==> config.mk <==
export PLATFORM = asap7
export DESIGN_NAME = cache_mem_arbiter
export DESIGN_NICKNAME = d
export VERILOG_FILES = /design/src/rtl/cache_pkg.sv /design/src/rtl/cpu_types_pkg.sv /design/src/rtl/arb_starve_ctr.sv /design/src/rtl/cache_mem_arbiter.sv
export SDC_FILE = /design/constraint.sdc
export NUM_CORES = 1
export LEC_CHECK = 0
export ABC_AREA = 1
export BUFFER_PORTS_ARGS = -buffer_cell BUFx2_ASAP7_75t_R
export CORE_ASPECT_RATIO = 0.75
export CORE_MARGIN = 0.75
export CORE_UTILIZATION = 28
export CORNER = BC
export CTS_CLUSTER_DIAMETER = 40
export DETAILED_ROUTE_END_ITERATION = 8
export PLACE_DENSITY = 0.85
export SYNTH_ARGS = -nofsm -noshare
export SYNTH_HDL_FRONTEND = slang
export SYNTH_SLANG_ARGS = --single-unit
==> constraint.sdc <==
# times in ps, capacitances in fF
create_clock -name CLK -period 250 [get_ports CLK]
set_clock_uncertainty 10 [all_clocks]
set_input_delay 62.5 -clock CLK [delete_from_list [all_inputs] [get_ports CLK]]
set_output_delay 62.5 -clock CLK [all_outputs]
set_load 5 [all_outputs]
==> src/rtl/cache_pkg.sv <==
// Cache-side types shared by the caches and the memory arbiter.
package cache_pkg;

    typedef enum logic [1:0] {
        ARB_IDLE = 2'd0,
        ARB_DGNT = 2'd1,
        ARB_IGNT = 2'd2
    } arb_state_t;

    localparam int unsigned STARVE_CTR_W = 3;

endpackage

==> src/rtl/cpu_types_pkg.sv <==
// Shared CPU-side types: RAM word and RAM handshake status.
package cpu_types_pkg;

    typedef logic [31:0] word_t;

    typedef enum logic [1:0] {
        FREE   = 2'd0,
        BUSY   = 2'd1,
        ACCESS = 2'd2,
        ERROR  = 2'd3
    } ramstate_t;

endpackage

==> src/rtl/arb_starve_ctr.sv <==
// Saturating count of dcache completions since the last icache completion; flags icache starvation.
module arb_starve_ctr
    import cache_pkg::*;
#(
    parameter int unsigned STARVE_LIMIT = 4
) (
    input  logic clk_i,
    input  logic rst_ni,
    input  logic d_done_i,
    input  logic i_done_i,
    output logic starved_o
);

    logic [STARVE_CTR_W-1:0] count_q, count_d;

    always_comb begin
        count_d = count_q;
        if (i_done_i) begin
            count_d = '0;
        end else if (d_done_i && (count_q != '1)) begin
            count_d = count_q + 1'b1;
        end
    end

    always_ff @(posedge clk_i or negedge rst_ni) begin
        if (!rst_ni) begin
            count_q <= '0;
        end else begin
            count_q <= count_d;
        end
    end

    assign starved_o = (32'(count_q) >= STARVE_LIMIT);

endmodule

==> src/rtl/cache_mem_arbiter.sv <==
// Shares the single RAM port between icache and dcache, dcache first.
// Define ARB_FAIR_EN to let a starved icache win after STARVE_LIMIT dcache completions.
module cache_mem_arbiter
    import cpu_types_pkg::*;
    import cache_pkg::*;
#(
    parameter int unsigned STARVE_LIMIT = 4
) (
    input  logic      CLK,
    input  logic      nRST,
    input  logic      iREN,
    input  word_t     iaddr,
    input  logic      dREN,
    input  logic      dWEN,
    input  word_t     daddr,
    input  word_t     dstore,
    input  ramstate_t ramstate,
    input  word_t     ramload,
    output logic      iwait,
    output word_t     iload,
    output logic      dwait,
    output word_t     dload,
    output logic      ramREN,
    output logic      ramWEN,
    output word_t     ramaddr,
    output word_t     ramstore,
    output logic      ram_err
);

    arb_state_t state;
    logic       d_req;
    logic       d_done;
    logic       i_done;
    logic       starved;

    assign d_req  = dREN | dWEN;
    assign d_done = (state == ARB_DGNT) && (ramstate == ACCESS);
    assign i_done = (state == ARB_IGNT) && (ramstate == ACCESS);

`ifdef ARB_FAIR_EN
    arb_starve_ctr #(
        .STARVE_LIMIT(STARVE_LIMIT)
    ) u_starve_ctr (
        .clk_i    (CLK),
        .rst_ni   (nRST),
        .d_done_i (d_done),
        .i_done_i (i_done),
        .starved_o(starved)
    );
`else
    // Strict priority: the limit is kept only so both builds share one parameter list.
    assign starved = 1'b0 & (STARVE_LIMIT == 0);
`endif

    always_ff @(posedge CLK or negedge nRST) begin
        if (!nRST) begin
            state   <= ARB_IDLE;
            ram_err <= 1'b0;
        end else begin
            if (ramstate == ERROR) begin
                ram_err <= 1'b1;
            end
            case (state)
                ARB_IDLE: begin
                    if (starved && iREN) begin
                        state <= ARB_IGNT;
                    end else if (d_req) begin
                        state <= ARB_DGNT;
                    end else if (iREN) begin
                        state <= ARB_IGNT;
                    end
                end
                // A dropped request abandons the grant; ERROR holds like BUSY.
                ARB_DGNT: if ((ramstate == ACCESS) || !d_req) state <= ARB_IDLE;
                ARB_IGNT: if ((ramstate == ACCESS) || !iREN)  state <= ARB_IDLE;
                default:  state <= ARB_IDLE;
            endcase
        end
    end

    always_comb begin
        ramREN   = 1'b0;
        ramWEN   = 1'b0;
        ramaddr  = '0;
        ramstore = '0;
        case (state)
            ARB_DGNT: begin
                ramaddr  = daddr;
                ramWEN   = dWEN;
                ramREN   = dREN & ~dWEN;
                ramstore = dstore;
            end
            ARB_IGNT: begin
                ramaddr = iaddr;
                ramREN  = 1'b1;
            end
            default: ;
        endcase
    end

    assign dwait = ~d_done;
    assign iwait = ~i_done;
    assign dload = ramload;
    assign iload = ramload;

endmodule

After elaboration in Yosys (flattened, before gate mapping)
Index checks and enable logic that the tools add are counted.

word-level totals
  output and inout bits = 133
  logic and storage cells = 31
  register bits after elaboration = 3

operators by class
  eq/ne operators = 7
  bitwise logic cells = 5
  muxes and demuxes = 9
  reduce and logical (&&, ||, !) cells = 8

operator list
  cell                  count
  $pmux W32 S2          1
  $mux W32              1
  $mux W2               4
  $eq A2 B2 Y1 const B  3
  $pmux W2 S3           1
  $ne A2 B1 Y1 const B  2
  $ne A3 B3 Y1 const B  1
  $not A1 Y1            3
  $reduce_and A3 Y1     1
  $eq A2 B1 Y1 const B  1
  $logic_and A1 B1 Y1   2
  $logic_not A1 Y1      2
  $logic_not A2 Y1      1
  $logic_or A1 B1 Y1    2
  $pmux W1 S2           1
  $and A1 B1 Y1         1
  $mux W1               1
  $or A1 B1 Y1          1

Depth between registers and ports, before layout
Gate-level depths: netlist of the first run.

  depth in word-level cells = 5
  depth in mapped cells = 7

Worst setup path after synthesis of the first run
Ideal clock, no wire load.

  path type = register to output
  start = reg state[0]
  end = out ramREN
  setup slack = 35.8 ps
  required time = 177.5 ps
  arrival time = 141.7 ps
  cell stages (with the launch flop) = 5
  cells stage by stage = DFFASRHQNx1 INVx4 NOR2x2 BUFx2 AO21x1

on the way
  longest elaborated chain between the ends = 2
  elaborated cells between the ends (all ways) = 3

ends and longest elaborated chain
  element                                              line                     text
  from (decl)                                          cache_mem_arbiter.sv:30  arb_state_t state;
  from (signal assigned)                               cache_mem_arbiter.sv:57  state <= ARB_IDLE;
  from (signal assigned)                               cache_mem_arbiter.sv:66  state <= ARB_IGNT;
  from (signal assigned)                               cache_mem_arbiter.sv:68  state <= ARB_DGNT;
  $eq A2 B2 Y1 / $eq A2 B1 Y1 (equally long branches)  cache_mem_arbiter.sv:86  case (state)
  $pmux W1 S2 *                                        cache_mem_arbiter.sv:86
  to (decl)                                            cache_mem_arbiter.sv:23  output logic ramREN,

Every way passes the cells marked *; elsewhere a longest branch is shown, timed or not.

Worst setup path in the final report of the first run
  start = reg state[1]
  end = out ramaddr[26]

on the way
  longest elaborated chain between the ends = 2
  elaborated cells between the ends (all ways) = 3

ends and longest elaborated chain
  element                                              line                     text
  $eq A2 B2 Y1 / $eq A2 B1 Y1 (equally long branches)  cache_mem_arbiter.sv:86
  $pmux W32 S2 *                                       cache_mem_arbiter.sv:86
  to (decl)                                            cache_mem_arbiter.sv:25  output word_t ramaddr,

Marked as above.

==> flow_metrics.env, run 1 <==
export IMPL_grt_pass1_vias=2127
export IMPL_finalSetupTns_ps=0
export IMPL_fin_nets=425
export IMPL_grt_pass1_wl_um=939
export IMPL_hold_violations=0
export IMPL_antenna_cells=0
export IMPL_final_common_cell="BUFx2"
export IMPL_synth_cells=182
export IMPL_grt_max_degree=37
export IMPL_cp_end_kind="output port"
export IMPL_hp_class="in2async"
export IMPL_numCtsBuffers=3
export IMPL_track_usage_pct=8.19
export IMPL_worstSetupPathType="reg2out"
export IMPL_rows=25
export IMPL_synth_cell_type_count=20
export IMPL_cp_arrival_ps=176
export IMPL_insertion_delay_ps=25
export IMPL_ys_seq_area_share_pct=6.47
export IMPL_drv_slew=0
export IMPL_dr_pass1_iters=3
export IMPL_overflow=0
export IMPL_dr_first_iter_drc_count=14
export IMPL_ys_warnings_count=1
export IMPL_routed_top_layer="M6"
export IMPL_drt_m2_wl_um=171
export IMPL_io_buffers=171
export IMPL_slew_headroom_pct=84.2
export IMPL_wl_per_cell_um=1.94
export IMPL_fmax_mhz=4020
export IMPL_setup_violations=0
export IMPL_drive_above_1_share_pct=75.1
export IMPL_syn_avg_cell_area_sq_um=0.0965
export IMPL_synth_area_sq_um=17.6
export IMPL_power_density_nw_per_um2=30100
export IMPL_die_h_um=8.36
export IMPL_cts_root_buffer="BUFx2"
export IMPL_die_area_sq_um=89.0
export IMPL_cts_sinks=3
export IMPL_remaining_drc_errors=0
export IMPL_final_cell_mix="BUFx2 (175), AND3x1 (32), AO22x2 (28), NAND2x1 (9), INVx1 (7)"
export IMPL_startpoint_type="flip-flop"
export IMPL_ios=268
export IMPL_place_area_sq_um=26.2
export IMPL_max_vdd_ir_drop_v=0.00516
export IMPL_num_vias=2092
export IMPL_dp_hpwl_um=552
export IMPL_routed_via_density=6.17
export IMPL_post_route_min_period_ps=249
export IMPL_cts_clk_slew_worst_paths_ps=7
export IMPL_area_growth_pct=55.1
export IMPL_drv_cap=0
export IMPL_worstMarginPinSlew_ps=50.7
export IMPL_clock_path_buffers=2
export IMPL_rsz0062_at_grt="no"
export IMPL_dr_wl_m3_um=218
export IMPL_cellLeakagePower_nw=16.3
export IMPL_period_share_pct=99.5
export IMPL_outcome="complete, no violations"
export IMPL_cts_max_level=1
export IMPL_cts_hold_buf=0
export IMPL_die_w_um=10.6
export IMPL_coreArea_sq_um=61.6
export IMPL_cts_tree="built"
export IMPL_wirelength_um=659
export IMPL_stdcell_area_sq_um=27.3
export IMPL_cp_max_fo=35
export IMPL_initial_core_util_pct=28.5
export IMPL_power_mw=0.821
export IMPL_ys_ff_latch=3
export IMPL_dr_wl_m4_um=146
export IMPL_place_gp_congestion=0.578
export IMPL_postRouteAntennaNets=0
export IMPL_cp_required_ps=178
==> flip-flops by register name, summed over array words and instances (netlist names) <==
register  cells
state         2
ram_err       1
==> critical path: stages (launching register included) <==
cell	delay, ps
DFFASRHQNx1	53
INVx2	13
NOR2x2	10
BUFx12f	18
AO22x2	26
BUFx2	19
==> cell type report <==
type,count,area (sq um)
fill,334,34.4
timing repair buffer,177,13.4
multi-input combinational,92,10.4
tap,50,1.46
sequential,3,1.14
inverter,10,0.510
clock buffer,4,0.292
tie,3,0.131
==> where the power goes <==
group	switching, mW	internal [mW]
Clock	0.00935	0.0208
Sequential	0.00909	0.0227
Combinational	0.449	0.310
==> synth_stat cells (all sizes together) <==
| cell type | number | area [sq um] |
|---|---|---|
| TIEHI | 1 | 0.0437 |
| AO22 | 32 | 4.61 |
| OR4 | 1 | 0.102 |
| AND3 | 32 | 2.80 |
| NOR3 | 1 | 0.160 |
| INV | 10 | 0.510 |
| OAI21 | 3 | 0.350 |
| AOI21 | 1 | 0.117 |
| NAND2 | 11 | 1.02 |
| DFFASRHQN | 3 | 1.14 |
| NOR2 | 8 | 0.816 |
| AO21 | 2 | 0.175 |
| BUF | 77 | 5.73 |
==> per-stage QoR <==
stage	utilization, %	setup slack [ps]	cells	hold slack, ps
6_report	44.2	1.22	339	20.0
4_1_cts	43.7	5.13	338	19.8
3_3_place_gp	42.6	22.2	331	37.2
2_1_floorplan	-	35.8	184	35.6
3_5_place_dp	42.6	19.7	331	36.7
5_1_grt	44.2	0.199	339	20.0
==> logic make-up after synthesis <==
kind of cell / after synthesis / synth area share, %
AO/OA/AOI/OAI: 38 / 29.9
AND/OR/NAND/NOR: 53 / 27.9
buffers and inverters: 87 / 35.5
other: 1 / 0.249
flip-flops: 3 / 6.47
==> final timing paths <==
path	slack (ps)	cells past startpoint	endpoint	startpoint
max in group asynchronous	199	1	state[0]$_DFFE_PN0P_	nRST
hold / removal	20	1	ram_err$_DFFE_PN0P_	nRST
setup / recovery	1	5	ramaddr[26]	state[1]$_DFFE_PN0P_
min in group CLK	37	2	ram_err$_DFFE_PN0P_	ram_err$_DFFE_PN0P_
hold reg to reg	37	2	ram_err$_DFFE_PN0P_	ram_err$_DFFE_PN0P_
setup reg to reg	68	7	state[1]$_DFFE_PN0P_	state[0]$_DFFE_PN0P_
==> layer usage <==
metal / GRT usage (%) / up-vias
M4: 7.51 / 186
M5: 7.56 / 28
M3: 12.1 / 216
M7: 0 / -
M1: - / 774
M2: 13.8 / 888
M6: 0.920 / 0
==> repair_timing <==
action / CTS / global route
endpoints found under the setup margin: 35 / 19
endpoints found under the hold margin: 0 / 0
gates cloned: 1 / 0
resized for setup: 2 / 4
setup buffers: 2 / 1
pin swaps: 0 / 6
Note: power is estimated with default switching activity, not from simulation.
==> run 2: changes to the inputs <==
- CELL_PAD_IN_SITES_DETAIL_PLACEMENT: default -> 1
- CELL_PAD_IN_SITES_GLOBAL_PLACEMENT: default -> 1
- CORE_UTILIZATION: 28 -> 16
- PLACE_DENSITY: 0.85 -> 0.86
==> flow_metrics.env, run 2 (synthesized netlist as in run 1, its figures left out) <==
export IMPL_max_vdd_ir_drop_v=0.00414
export IMPL_cts_clk_slew_worst_paths_ps=7
export IMPL_worst_hold_slack_ps=12.9
export IMPL_setup_violations=0
export IMPL_grt_pass1_vias=2208
export IMPL_cp_end_kind="output port"
export IMPL_io_buffers=171
export IMPL_r2r_cells=9
export IMPL_rsz0062_at_grt="yes"
export IMPL_die_h_um=10.6
export IMPL_dp_slack_ps=23.3
export IMPL_cp_max_fo=15
export IMPL_remaining_drc_errors=0
export IMPL_hp_class="in2async"
export IMPL_dr_wl_m4_um=89
export IMPL_cts_root_buffer="BUFx4"
export IMPL_insertion_delay_ps=33
export IMPL_num_vias=2130
export IMPL_drt_m2_wl_um=229
export IMPL_numCtsBuffers=3
export IMPL_grt_max_degree=37
export IMPL_largest_reg_flops=2
export IMPL_setup_ws_ps=2.70
export IMPL_worstMarginPinSlew_ps=55.0
export IMPL_dr_pass1_iters=3
export IMPL_startpoint_type="flip-flop"
export IMPL_power_density_nw_per_um2=31200
export IMPL_ios=268
export IMPL_max_flop_register="state"
export IMPL_clock_path_buffers=2
export IMPL_worstReg2RegEnd="state[1]$_DFFE_PN0P_"
export IMPL_area_growth_pct=66.1
export IMPL_wl_per_cell_um=2.03
export IMPL_cp_slowest_cell="DFFASRHQNx1"
export IMPL_hold_violations=0
export IMPL_cts_sinks=3
export IMPL_cp_cell_sequence="BUFx3 -> NOR2x2 -> BUFx6f -> AO22x2 -> BUFx3"
export IMPL_cp_arrival_ps=175
export IMPL_cts_hold_buf=0
export IMPL_max_stage_delay_ps=49
export IMPL_drv_slew=0
export IMPL_dr_first_iter_drc_count=5
export IMPL_final_cell_mix="BUFx2 (143), AND3x1 (32), AO22x2 (29), BUFx3 (27), NAND2x1 (10)"
export IMPL_drv_cap=0
export IMPL_cts_tree="built"
export IMPL_overflow=0
export IMPL_worstSetupPathType="reg2out"
export IMPL_antenna_cells=0
export IMPL_routed_via_density=5.92
export IMPL_postRouteAntennaNets=0
export IMPL_wirelength_um=732
export IMPL_fin_nets=430
export IMPL_cp_required_ps=178
export IMPL_cellLeakagePower_nw=18.2
export IMPL_top_regs="state x2, ram_err x1"
export IMPL_dr_wl_m3_um=303
export IMPL_grt_pass1_wl_um=1050
export IMPL_fmax_mhz=4040
export IMPL_drive_above_1_share_pct=75.5
export IMPL_cpMostUsedCell="BUFx3"
export IMPL_dp_hpwl_um=623
export IMPL_r2r_setup_slack_ps=74
export IMPL_coreArea_sq_um=107
export IMPL_final_common_cell="BUFx2"
export IMPL_power_mw=0.909
export IMPL_rows=33
export IMPL_track_usage_pct=5.65
export IMPL_r2r_start="state[0]$_DFFE_PN0P_"
export IMPL_nFillCells=649
export IMPL_initial_core_util_pct=16.4
export IMPL_die_area_sq_um=144
export IMPL_cts_max_level=1
export IMPL_period_share_pct=98.9
export IMPL_outcome="complete, no violations"
export IMPL_die_w_um=13.6
export IMPL_slew_headroom_pct=82.8
export IMPL_place_gp_congestion=0.535
export IMPL_post_route_min_period_ps=247
## run 2: worst max path at each step
stage                               from           end  slack [ps]  depth (start not counted)
floorplan           state[0]$_DFFE_PN0P_        ramREN          36                          4
global placement    state[1]$_DFFE_PN0P_   ramaddr[13]          24                          5
detailed placement  state[1]$_DFFE_PN0P_   ramaddr[13]          23                          5
CTS                 state[0]$_DFFE_PN0P_  ramstore[21]         0.3                          4
global route        state[0]$_DFFE_PN0P_    ramaddr[9]          -2                          5
finish              state[0]$_DFFE_PN0P_   ramaddr[28]           3                          5
## run 2: metal layers
layer,GRT usage (%),vias to the layer above
M7,0,-
M6,2.03,2
M5,3.29,46
M4,2.75,159
M3,10.1,199
M2,10.7,941
M1,-,783
## run 2: layout make-up
class / count / area, sq um / share of cell area [%]
Timing Repair Buffer: 183 / 14.9 / 51.2
Multi-Input combinational cell: 91 / 10.2 / 34.8
Tap cell: 66 / 1.92 / 6.60
Sequential cell: 3 / 1.14 / 3.90
Inverter: 10 / 0.510 / 1.75
Clock buffer: 4 / 0.379 / 1.30
Tie cell: 3 / 0.131 / 0.450
## run 2: where the power goes
part           total, mW  switching, mW  internal, mW
Clock             0.0429        0.00946        0.0334
Combinational      0.838          0.465         0.373
Sequential        0.0278        0.00510        0.0227
Total              0.909          0.480         0.429
## run 2: worst max-delay path: cells and delay by family, from the launching register on
family / cells / cell delay (ps)
buffers and inverters: 3 / 56
AND/OR/NAND/NOR: 1 / 13
flip-flops: 1 / 49
AO/OA/AOI/OAI: 1 / 21
## run 2: timing repair
action                                  CTS  global route
setup buffers                             3             2
pin swaps                                 1             8
gates cloned                              0             2
gates resized for setup                   3            49
endpoints found under the setup margin   49            60
## run 2: through the flow
stage | instances | utilization, % | TNS, ps | area, sq um
floorplan | 184 | - | 0 | 17.7
global placement | 349 | 25.1 | 0 | 26.9
detailed placement | 349 | 25.1 | 0 | 26.9
CTS | 356 | 25.9 | 0 | 27.7
global route | 360 | 27.2 | -13.3 | 29.2
finish | 360 | 27.2 | 0 | 29.2
